File: src/rtl/mem_access.sv
// MEM stage: runs EX_MEM loads/stores on the AHB-Lite data port and registers MEM_WB.
// Optional macro MEM_ACCESS_MISALIGN_TRAP_EN traps misaligned accesses instead of aligning them.
module mem_access #(
    parameter logic [31:0] RESET_PC = 32'h8000_0000
) (
    input  logic        CLK,
    input  logic        RES,
    input  logic [31:0] EX_MEM_pc,
    input  logic [31:0] EX_MEM_inst,
    input  logic [31:0] EX_MEM_alu,
    input  logic [31:0] EX_MEM_rs2,
    input  logic [4:0]  EX_MEM_rd,
    input  logic        EX_MEM_is_load,
    input  logic        EX_MEM_is_store,
    input  logic        EX_MEM_is_jal,
    input  logic        EX_MEM_is_jalr,
    output logic [31:0] HADDR_D,
    output logic [1:0]  HTRANS_D,
    output logic        HWRITE_D,
    output logic [2:0]  HSIZE_D,
    output logic [31:0] HWDATA_D,
    input  logic [31:0] HRDATA_D,
    input  logic        HREADY_D,
    input  logic        HRESP_D,
    output logic        mem_stall,
    output logic        bus_err,
    output logic [31:0] MEM_WB_pc,
    output logic [31:0] MEM_WB_inst,
    output logic [4:0]  MEM_WB_rd,
    output logic        MEM_WB_we,
    output logic [31:0] MEM_WB_wdata,
    output logic        misalign_exc,
    output logic [31:0] misalign_addr
);
    typedef enum logic [1:0] {S_IDLE, S_DATA, S_ERR} state_t;
    state_t state, state_nxt;

    function automatic logic [31:0] load_extract(input logic [31:0] rdata,
                                                 input logic [1:0] lo,
                                                 input logic [2:0] f3);
        logic [7:0]  b;
        logic [15:0] h;
        b = rdata[8*lo +: 8];
        h = lo[1] ? rdata[31:16] : rdata[15:0];
        case (f3)
            3'b000:  load_extract = {{24{b[7]}}, b};
            3'b001:  load_extract = {{16{h[15]}}, h};
            3'b100:  load_extract = {24'd0, b};
            3'b101:  load_extract = {16'd0, h};
            default: load_extract = rdata;
        endcase
    endfunction

    function automatic logic wb_enable(input logic [31:0] inst, input logic [4:0] rd,
                                       input logic store);
        wb_enable = (rd != 5'd0) && !store && (inst[6:0] != 7'b1100011) && (inst != 32'd0);
    endfunction

    // Address-phase decode, straight off EX_MEM
    logic [2:0]  funct3_p0;
    logic        mem_op_p0, misalign_p0, trap_p0, start_p0;
    logic [31:0] haddr_p0, lane_p0;

    assign funct3_p0   = EX_MEM_inst[14:12];
    assign mem_op_p0   = EX_MEM_is_load | EX_MEM_is_store;
    assign misalign_p0 = ((funct3_p0[1:0] == 2'b01) && EX_MEM_alu[0]) ||
                         ((funct3_p0[1:0] == 2'b10) && (EX_MEM_alu[1:0] != 2'b00));
    assign haddr_p0    = (funct3_p0[1:0] == 2'b01) ? {EX_MEM_alu[31:1], 1'b0} :
                         (funct3_p0[1:0] == 2'b10) ? {EX_MEM_alu[31:2], 2'b00} : EX_MEM_alu;
    assign lane_p0     = (funct3_p0[1:0] == 2'b00) ? {4{EX_MEM_rs2[7:0]}} :
                         (funct3_p0[1:0] == 2'b01) ? {2{EX_MEM_rs2[15:0]}} : EX_MEM_rs2;

`ifdef MEM_ACCESS_MISALIGN_TRAP_EN
    assign trap_p0       = mem_op_p0 & misalign_p0;
    assign misalign_exc  = trap_p0 && (state == S_IDLE) && !RES;
    assign misalign_addr = misalign_exc ? EX_MEM_alu : 32'd0;
`else
    assign trap_p0       = 1'b0;
    assign misalign_exc  = 1'b0;
    assign misalign_addr = 32'd0;
`endif

    assign start_p0 = (state == S_IDLE) && mem_op_p0 && !trap_p0 && !RES;

    // Data-phase context captured at the address phase
    logic [1:0]  addr_lo_p1;
    logic [2:0]  funct3_p1;
    logic [4:0]  rd_p1;
    logic [31:0] inst_p1, pc_p1, alu_p1, lane_p1;
    logic        is_load_p1, is_store_p1;

    always_ff @(posedge CLK) begin
        if (start_p0) begin
            addr_lo_p1  <= EX_MEM_alu[1:0];
            funct3_p1   <= funct3_p0;
            rd_p1       <= EX_MEM_rd;
            inst_p1     <= EX_MEM_inst;
            pc_p1       <= EX_MEM_pc;
            alu_p1      <= EX_MEM_alu;
            lane_p1     <= lane_p0;
            is_load_p1  <= EX_MEM_is_load;
            is_store_p1 <= EX_MEM_is_store;
        end
    end

    always_ff @(posedge CLK) begin
        if (RES) state <= S_IDLE;
        else     state <= state_nxt;
    end

    always_comb begin
        state_nxt = state;
        HADDR_D   = 32'd0;
        HTRANS_D  = 2'b00;
        HWRITE_D  = 1'b0;
        HSIZE_D   = 3'd0;
        HWDATA_D  = 32'd0;
        mem_stall = 1'b0;
        bus_err   = 1'b0;
        if (!RES) begin
            case (state)
                S_IDLE: if (start_p0) begin
                    HTRANS_D  = 2'b10;
                    HADDR_D   = haddr_p0;
                    HWRITE_D  = EX_MEM_is_store;
                    HSIZE_D   = {1'b0, funct3_p0[1:0]};
                    mem_stall = 1'b1;
                    state_nxt = S_DATA;
                end
                S_DATA: begin
                    HWDATA_D = lane_p1;
                    if (HRESP_D) begin
                        mem_stall = 1'b1;
                        state_nxt = S_ERR;
                    end else if (HREADY_D) begin
                        state_nxt = S_IDLE;
                    end else begin
                        mem_stall = 1'b1;
                    end
                end
                S_ERR: begin
                    bus_err   = 1'b1;
                    state_nxt = S_IDLE;
                end
                default: state_nxt = S_IDLE;
            endcase
        end
    end

    // MEM_WB register: bubble while stalled, else the finished access or pass-through
    always_ff @(posedge CLK) begin
        if (RES) begin
            MEM_WB_pc    <= RESET_PC;
            MEM_WB_inst  <= 32'd0;
            MEM_WB_rd    <= 5'd0;
            MEM_WB_we    <= 1'b0;
            MEM_WB_wdata <= 32'd0;
        end else if (mem_stall) begin
            MEM_WB_inst  <= 32'd0;
            MEM_WB_rd    <= 5'd0;
            MEM_WB_we    <= 1'b0;
            MEM_WB_wdata <= 32'd0;
        end else if (state == S_IDLE) begin
            MEM_WB_pc    <= EX_MEM_pc;
            MEM_WB_inst  <= EX_MEM_inst;
            MEM_WB_rd    <= EX_MEM_rd;
            MEM_WB_we    <= wb_enable(EX_MEM_inst, EX_MEM_rd, EX_MEM_is_store) & !trap_p0;
            MEM_WB_wdata <= (EX_MEM_is_jal | EX_MEM_is_jalr) ? EX_MEM_pc + 32'd4 : EX_MEM_alu;
        end else begin
            MEM_WB_pc    <= pc_p1;
            MEM_WB_inst  <= inst_p1;
            MEM_WB_rd    <= rd_p1;
            MEM_WB_we    <= wb_enable(inst_p1, rd_p1, is_store_p1) & (state == S_DATA);
            MEM_WB_wdata <= is_load_p1 ? load_extract(HRDATA_D, addr_lo_p1, funct3_p1) : alu_p1;
        end
    end
endmodule

File: config.mk
export PLATFORM = asap7
export DESIGN_NAME = mem_access
export DESIGN_NICKNAME = d
export VERILOG_FILES = /design/src/rtl/mem_access.sv
export SDC_FILE = /design/constraint.sdc
export NUM_CORES = 1
export LEC_CHECK = 0
export ABC_AREA = 1
export BUFFER_PORTS_ARGS = -buffer_cell BUFx2_ASAP7_75t_R
export CAP_MARGIN = 0
export CORE_UTILIZATION = 45
export CORNER = TC
export CTS_CLUSTER_SIZE = 12
export DETAILED_ROUTE_END_ITERATION = 8
export PLACE_DENSITY = 0.7
export SLEW_MARGIN = 20
export SYNTH_ARGS = -nofsm -noshare
export SYNTH_HDL_FRONTEND = slang
export SYNTH_SLANG_ARGS = --single-unit
File: constraint.sdc
# times in ps, capacitances in fF
create_clock -name CLK -period 830 [get_ports CLK]
set_clock_uncertainty 20 [all_clocks]
set_input_delay 249 -clock CLK [delete_from_list [all_inputs] [get_ports CLK]]
set_output_delay 249 -clock CLK [all_outputs]
set_load 2 [all_outputs]
==> results of run 1 <==
## state kept, by name (all words and copies together) (netlist names)
| name | count |
|---|---|
| addr_lo_p1 | 1 |
| MEM_WB_pc | 32 |
| is_load_p1 | 1 |
| MEM_WB_we | 1 |
| MEM_WB_rd | 5 |
| funct3_p1 | 2 |
| state | 2 |
| inst_p1 | 30 |
| pc_p1 | 32 |
| alu_p1 | 31 |
| MEM_WB_wdata | 32 |
| rd_p1 | 5 |
| MEM_WB_inst | 32 |
| lane_p1 | 32 |
| is_store_p1 | 1 |
## where the power goes
| part | internal, mW | leakage (nW) | total [mW] | switching [mW] |
|---|---|---|---|---|
| logic | 0.162 | 123 | 0.351 | 0.189 |
| registers | 0.433 | 54.5 | 0.470 | 0.0370 |
| clock network | 0.196 | 11.8 | 0.325 | 0.129 |
| total | 0.792 | 189 | 1.15 | 0.354 |
## through the flow
stage	cell area [um^2]	hold slack, ps
global route	227	34.2
floorplan	197	31.2
global placement	217	32.7
detailed placement	218	32.5
finish	227	33.3
CTS	226	33.4
## final cells by class
class / count / area, um^2 / share of cell area [%]
multi-input combinational: 1068 / 104 / 45.7
sequential: 239 / 69.7 / 30.7
timing repair buffer: 366 / 27.8 / 12.2
inverter: 249 / 11.0 / 4.86
clock buffer: 55 / 8.72 / 3.84
tap: 152 / 4.43 / 1.95
tie: 35 / 1.53 / 0.674
clock inverter: 1 / 0.0729 / 0.0321
## per-layer routing
| metal | share of wire, % | wire length (um) | up-vias | GRT usage [%] |
|---|---|---|---|---|
| M1 | - | - | 5947 | - |
| M2 | 38 | 2000 | 7827 | 26.8 |
| M3 | 45 | 2360 | 1033 | 22.5 |
| M4 | 12 | 615 | 257 | 4.65 |
| M5 | 5.9 | 310 | 0 | 4.06 |
| M6 | 0 | 0 | 0 | 0 |
| M7 | 0 | 0 | - | 0 |
## layout by cell type, fill, tap and decap left out, types with 42 or more instances in the layout
master / instances
NOR2x1: 218
AO21x1: 258
AND2x2: 84
AOI21x1: 42
OA21x2: 126
OAI21x1: 65
DFFHQNx1: 239
BUFx2: 347
AND3x1: 64
INVx1: 242
NAND2x1: 97
## worst max-delay path: stages
cell,delay (ps)
BUFx2,16
INVx1,15
AO21x1,31
NOR2x2,39
BUFx6f,42
INVx3,17
NAND2x2,17
BUFx2,23
## logic make-up (layout without fill, tap and decap cells)
logic type	Yosys count	count (layout)	share of synthesized area [%]
buffers and inverters	396	671	11.4
AO/OA/AOI/OAI	514	514	26.0
AND/OR/NAND/NOR	545	545	26.3
flip-flops	239	239	35.6
other	1	35	0.0223
XOR/XNOR	9	9	0.737
## synthesized netlist by cell type, drive strengths merged
cell type,number
OR3,10
XOR2,5
OAI22,8
AND4,5
AOI21,42
DFFHQN,239
OA21,126
XNOR2,4
AND5,1
NAND2,100
OR4,11
NAND3,19
BUF,147
OR5,1
AND2,105
NOR3,6
OR2,1
AOI211,1
AO221,1
TIELO,1
INV,249
AO21,258
NOR2,222
AND3,64
OA211,13
OAI21,65
## worst max-delay path by stage
stage	from	end	slack, ps	depth (start not counted)
after detailed placement	EX_MEM_is_store	mem_stall	95	8
after global routing	EX_MEM_is_store	mem_stall	81	8
after floorplan	EX_MEM_is_store	HTRANS_D[1]	151	7
after CTS	EX_MEM_is_store	mem_stall	94	8
after global placement	EX_MEM_is_store	mem_stall	97	8
final	EX_MEM_is_store	mem_stall	90	8
==> results.md, run 1 <==
* F_max at 1.35 GHz
* Gates resized, CTS repair at 0
* Worst Reg-to-Reg Cells at 11
* DIE HEIGHT at 22.9 um
* Dpl cells at 2,107
* Period utilization at 89.2%
* Final setup margin at 89.6 ps
* DIE WIDTH at 22.9 um
* Leading area contributor after synthesis: DFFHQNx1
* Clock Path Buffers at 3
* Via count at 15,064
* Post-CTS Hold Fix Bufs at 0
* Synth-to-Final Area Change at 16.0%
* Count of final setup violators at 0
* Fin. Hold Viols at 0
* Total of max-cap violations at 0
* Root Buffer: BUFx4
* First drt pass iteration count at 4
* Critical R2R Launch: state[0]
* Fin nets at 2,162
* CTS tree: built
* Place WS at 94.7 ps
* DR DRC count at 0
* Mapped Area at 196 um^2
* Drt first-iter violations at 313
* Worst hold start: lane_p1[19]
* Crit. End Element: primary output
* Starting Density at 45.9%
* Hold Path End: lane_p1[19]
* Total Wirelength at 5280 um
* Leakage at 189 nW
* Synth cell types at 34
* Share of layout cells above drive strength 1 at 34.3%
* Setup TNS at 0 ps
* Critical path class: in -> out
* Tot GR Track Use at 11.8%
* Gr ovfl total at 0
* Skew-Pair Late Insertion Delay at 105 ps
* Post-CTS Setup Inserts at 0
* Worst Hold Depth at 1
* Dpl hpwl at 4110 um
* Synthesis warning total at 1
* Worst VDD drop at 2060 uV
* Reg-to-reg endpoint: MEM_WB_rd[0]
* Filler cells at 2,327
* Port buffer count at 344
* CTS H-tree depth at 1
* Pwr Total at 1.15 mW
* TritonCTS Sinks at 239
* Pwr Density at 5050 nW/um^2
* Final Util at 53.2%
* Mapped Cells at 1,704
* Min-Delay Path Class: reg -> reg
* Rows at 76
* Fin. max-slew vios at 0
* Rel. slew slack at 16.4%
* Layout Cells excl Fill at 2,165
* CTS clock-pin slew for the worst setup and hold paths at 16 ps
* Register area share after synthesis at 35.6%
* Number of global-route vias before repair at 13,960
* Post-DRT Antenna Nets at 0
* Worst path arrival time at 471 ps
* Seq cells post-synth at 239
* Share of the synthesized area in the top cell type at 35.6%
* Final worst path period need at 740 ps
* Critical Path Start Type: input port
* Largest net degree at the start of global routing at 105
* Core area at 427 um^2
* Total Die Area at 522 um^2
* Status: completed
* Diodes inserted at 0
* Least-Margin Pin Slew at 267 ps
* Post-Synthesis Mean Instance Area at 0.115 um^2
* CP Data Required Time at 561 ps
* WL/cell at 2.44 um
* # IOs at 380
* Crit-path max FO at 33
* TritonCTS buffer count at 30
* RSZ-0062 raised after global routing: no
* Final Wtd Congestion at 0.598
* Area contributors post-synth: DFFHQNx1, AO21x1, NOR2x1, OA21x2, INVx1
* Via density at 6.96
* Worst R2R Setup Slack at 259 ps
* First-pass GRT wire length at 7840 um
No activity file was read; power rests on OpenSTA's default activity.
==> run 2, diff against run 1 <==
--- a/config.mk
+++ b/config.mk
@@ -8,11 +8,10 @@
 export ABC_AREA = 1
 export BUFFER_PORTS_ARGS = -buffer_cell BUFx2_ASAP7_75t_R
 export CAP_MARGIN = 0
-export CORE_UTILIZATION = 45
+export CORE_UTILIZATION = 25
 export CORNER = TC
 export CTS_CLUSTER_SIZE = 12
 export DETAILED_ROUTE_END_ITERATION = 8
-export PLACE_DENSITY = 0.7
 export SLEW_MARGIN = 20
 export SYNTH_ARGS = -nofsm -noshare
 export SYNTH_HDL_FRONTEND = slang
==> constraint.sdc (replaced) <==
# times in ps, capacitances in fF
create_clock -name CLK -period 830 [get_ports CLK]
set_clock_uncertainty 20 [all_clocks]
set_input_delay 166 -clock CLK [delete_from_list [all_inputs] [get_ports CLK]]
set_output_delay 166 -clock CLK [all_outputs]
set_load 2 [all_outputs]
==> run 2 against run 1 <==
Effect of this change:
- final cell count rose by 3.1%
- die area rose by 72%
- combinational power is 1% higher
- sequential cell count unchanged
- total power shrank 1.1%
- worst hold slack better by 0.15 ps
- register-to-register slack got worse by 66 ps
- clock power is 6% lower
- clock-buffer cell count down 31
- first-iteration DRC count is 8.3% lower
- largest cell class unchanged
- largest power group unchanged
==> results.md, run 2 (same netlist as run 1, synthesis figures left out) <==
* Status: completed
* RSZ-0062 raised after global routing: no
* Pwr Density at 4990 nW/um^2
* # IOs at 380
* Tot GR Track Use at 8.23%
* Fin nets at 2,149
* Skew-Pair Late Insertion Delay at 90 ps
* CTS tree: built
* TritonCTS buffer count at 23
* F_max at 1.25 GHz
* DP Area at 220 um^2
* CP Data Required Time at 644 ps
* First drt pass iteration count at 4
* Via density at 6.84
* Total Wirelength at 6320 um
* Worst VDD drop at 1690 uV
* Min-Delay Path Class: reg -> reg
* First-pass GRT wire length at 8960 um
* CTS clock-pin slew for the worst setup and hold paths at 12 ps
* Commonest non-fill, non-tap cell in the layout: BUFx2
* Final Util at 29.3%
* Leakage at 187 nW
* Fin. max-slew vios at 0
* Post-CTS Setup Inserts at 0
* TritonCTS Sinks at 239
* Core area at 776 um^2
* Largest net degree at the start of global routing at 103
* Critical Path Start Type: register
* Dpl hpwl at 5040 um
* Diodes inserted at 0
* Total of max-cap violations at 0
* Number of global-route vias before repair at 14,311
* WL/cell at 2.83 um
* Starting Density at 25.2%
* Filler cells at 3,704
* Post-DRT Antenna Nets at 0
* Wire length on M3 at 3000 um
* Port buffer count at 344
* DR DRC count at 0
* Rel. slew slack at 28.4%
* Share of layout cells above drive strength 1 at 33.0%
* DIE WIDTH at 30.0 um
* Crit-path max FO at 102
* Final Wtd Congestion at 0.566
* Final worst path period need at 799 ps
* Drt first-iter violations at 287
* CTS H-tree depth at 1
* M4 WL at 592 um
* Worst path arrival time at 613 ps
* DIE HEIGHT at 30.0 um
* Commonest non-fill, non-tap cells in the layout: BUFx2, AO21x1, INVx1, DFFHQNx1, NOR2x1
* Rows at 103
* Count of final setup violators at 0
* Final instance area at 227 um^2
* Synth-to-Final Area Change at 16.1%
* Fin. Hold Viols at 0
* Crit. End Element: primary output
* Total Die Area at 899 um^2
* Via count at 15,274
* Critical path class: reg -> out
* Root Buffer: BUFx8
* Period utilization at 96.3%
* Gr ovfl total at 0
* Clock Path Buffers at 3
* Least-Margin Pin Slew at 229 ps
* Wire length on M2 at 2430 um
* Setup TNS at 0 ps
-- run 2: cell types whose count changed in the layout (fill, tap and decap cells not counted), sizes merged --
cell / before / now
BUF: 421 / 384
INV: 250 / 249
-- run 2: path summary, 6_finish.rpt --
path,end,from,slack [ps],cells after the start
worst max-delay path,HADDR_D[8],state[0],31,7
worst min-delay path,lane_p1[17],lane_p1[17],33,1
worst max register to register,MEM_WB_pc[8],state[0],192,10
worst min register to register,lane_p1[17],lane_p1[17],33,1
-- run 2: cell type report --
| type | instances | area [um^2] | share of cell area (%) |
|---|---|---|---|
| Clock buffer | 24 | 7.01 | 3.09 |
| Tie cell | 35 | 1.53 | 0.674 |
| Multi-Input combinational cell | 1068 | 104 | 45.7 |
| Tap cell | 258 | 7.52 | 3.31 |
| Timing Repair Buffer | 360 | 26.7 | 11.7 |
| Inverter | 249 | 11.0 | 4.86 |
| Sequential cell | 239 | 69.7 | 30.7 |
-- run 2: critical path, cell delays in order, from the launching register on --
cell      delay (ps)
DFFHQNx1          47
BUFx3             34
AND2x4            62
INVx4             70
NOR2x2            74
BUFx10            61
AND2x2            59
BUFx2             25
-- run 2: metrics by stage --
stage                     hold WS, ps  setup slack [ps]  std cells  total power, mW
after floorplan                  31.2               317       1738            0.759
after global placement           32.7               140       2209            0.836
after detailed placement         32.7               135       2209            0.838
after CTS                        33.5              34.5       2233             1.14
after global routing             35.6              13.9       2233             1.17
final                            33.4              30.8       2233             1.13
-- run 2: power by group --
group          total, mW  internal, mW  switching [mW]
Clock              0.307         0.177           0.130
Sequential         0.471         0.435          0.0360
Combinational      0.356         0.160           0.196
Total               1.13         0.772           0.362
-- run 2: metal layers --
metal  share of wire [%]  track usage, %
M2                    38            17.7
M3                    47            16.9
M4                   9.4            3.10
M5                   4.8            2.30
M6                     0               0
M7                     0               0
-- run 2: timing repair --
item	in CTS	in global routing
hold endpoints to repair	0	0
setup endpoints to repair	0	2
hold buffers	0	0
gates resized for setup	0	1
==> run 3, diff against run 2 <==
==> constraint.sdc (replaced) <==
# times in ps, capacitances in fF
create_clock -name CLK -period 675 [get_ports CLK]
set_clock_uncertainty 20 [all_clocks]
set_input_delay 135 -clock CLK [delete_from_list [all_inputs] [get_ports CLK]]
set_output_delay 135 -clock CLK [all_outputs]
set_load 2 [all_outputs]
==> run 3 against run 2 <==
Effect of this change:
- clock power grew 25%
- combinational power grew 23%
- core utilization rose by 0.17 points
- critical path depth unchanged
- critical path type unchanged
- critical endpoint is now mem_stall
- largest power group unchanged
==> results.md, run 3 (same netlist as run 1, synthesis figures left out) <==
* Min-Delay Path Class: reg -> reg
* Core area at 776 um^2
* Post-CTS Hold Fix Bufs at 0
* Crit-path leading delay family: buffers and inverters
* CTS clock-pin slew for the worst setup and hold paths at 13 ps
* TritonCTS buffer count at 23
* # IOs at 380
* Total Wirelength at 6230 um
* DP Area at 221 um^2
* Dpl hpwl at 4940 um
* Worst VDD drop at 2050 uV
* Bufs and invs on worst path at 4
* Status: completed
* CTS H-tree depth at 1
* First-pass GRT wire length at 8830 um
* Final setup margin at 85.0 ps
* Pwr Density at 6140 nW/um^2
* Port buffer count at 344
* DIE WIDTH at 30.0 um
* Layout Cells excl Fill at 2,240
* CP Cell Sequence: BUFx3, AND2x4, INVx3, NOR2x2, INVx3, NAND2x2, BUFx2
* Root Buffer: BUFx8
* Critical R2R Launch: state[0]
* Via count at 15,122
* DIE HEIGHT at 30.0 um
* Via density at 6.75
* Post-CTS Setup Inserts at 0
* Crit path from: state[0]
* Fin. Hold Viols at 0
* Count of final setup violators at 0
* GR peak layer: M2
* DR DRC count at 0
* Diodes inserted at 0
* Crit-path slowest cell: INVx3
* Starting Density at 25.2%
* Critical Path Start Type: register
* Gr ovfl total at 0
* Commonest non-fill, non-tap cells in the layout: BUFx2, AO21x1, INVx1, DFFHQNx1, NOR2x1
* WL/cell at 2.78 um
* Crit-path max FO at 31
* Crit. End Element: primary output
* CTS tree: built
* F_max at 1.69 GHz
* Fin. max-slew vios at 0
* GR M4 Demand/Resource at 3.33%
* Clock Path Buffers at 3
* Dpl cells at 2,213
* Leakage at 189 nW
* Drt first-iter violations at 299
* TritonCTS Sinks at 239
* Number of global-route vias before repair at 14,123
* Synth-to-Final Area Change at 16.8%
* Fin nets at 2,155
* Rows at 103
* GR Layer Usage M2 at 17.8%
* Slowest Stage Delay on Critical Path at 59 ps
* First drt pass iteration count at 4
* Critical path class: reg -> out
* Least-Margin Pin Slew at 231 ps
* Largest net degree at the start of global routing at 112
* Worst path arrival time at 435 ps
* RSZ-0062 raised after global routing: no
* Period utilization at 87.4%
* Place WS at 95.6 ps
* Worst hold slack at 33.0 ps
* M3 Resource Use GR at 16.3%
* CP Data Required Time at 520 ps
* Skew-Pair Late Insertion Delay at 94 ps
* Total of max-cap violations at 0
* Worst hold start: lane_p1[20]
* Post-DRT Antenna Nets at 0
* Tot GR Track Use at 8.10%
* Total Die Area at 899 um^2
* Commonest non-fill, non-tap cell in the layout: BUFx2
* Gates resized, CTS repair at 0
* Share of layout cells above drive strength 1 at 33.2%
* Final instance area at 229 um^2
* Setup TNS at 0 ps
* Most common cell on crit path: INVx3
* Final worst path period need at 590 ps
* Rel. slew slack at 27.7%
* Final Wtd Congestion at 0.570
## run 3: cell types whose count changed in the layout (fill, tap and decap cells not counted), sizes merged
cell  delta
BUF      +6
INV      +1
## run 3: path summary, 6_finish.rpt
check	to	slack [ps]	cells after the start
worst max register to register	MEM_WB_pc[5]	139	10
worst min register to register	lane_p1[20]	33	1
worst max-delay path	mem_stall	85	7
worst min-delay path	lane_p1[20]	33	1
## run 3: power by group
group / internal, mW / leakage, nW / switching, mW / total (mW)
logic: 0.200 / 123 / 0.240 / 0.439
registers: 0.535 / 54.5 / 0.0441 / 0.579
clock network: 0.220 / 11.2 / 0.166 / 0.385
total: 0.954 / 189 / 0.450 / 1.40
## run 3: cell type report
cell class / instances / area, um^2
clock buffer: 24 / 7.01
clock inverter: 1 / 0.146
fill: 3637 / 548
inverter: 249 / 11.0
multi-input combinational: 1068 / 104
sequential: 239 / 69.7
tap: 258 / 7.52
tie: 35 / 1.53
timing repair buffer: 366 / 27.9
## run 3: metal layers
layer  up-vias  wire length, um
M7           -                0
M6           0                0
M5           0              287
M4         238              619
M3         871             2890
M2        8104             2430
M1        5909                -
## run 3: metrics by stage
| stage | utilization [%] | power [mW] |
|---|---|---|
| 6_report | 29.4 | 1.40 |
| 3_3_place_gp | 28.4 | 1.03 |
| 2_1_floorplan | - | 0.934 |
| 5_1_grt | 29.4 | 1.45 |
| 4_1_cts | 29.3 | 1.41 |
| 3_5_place_dp | 28.4 | 1.03 |
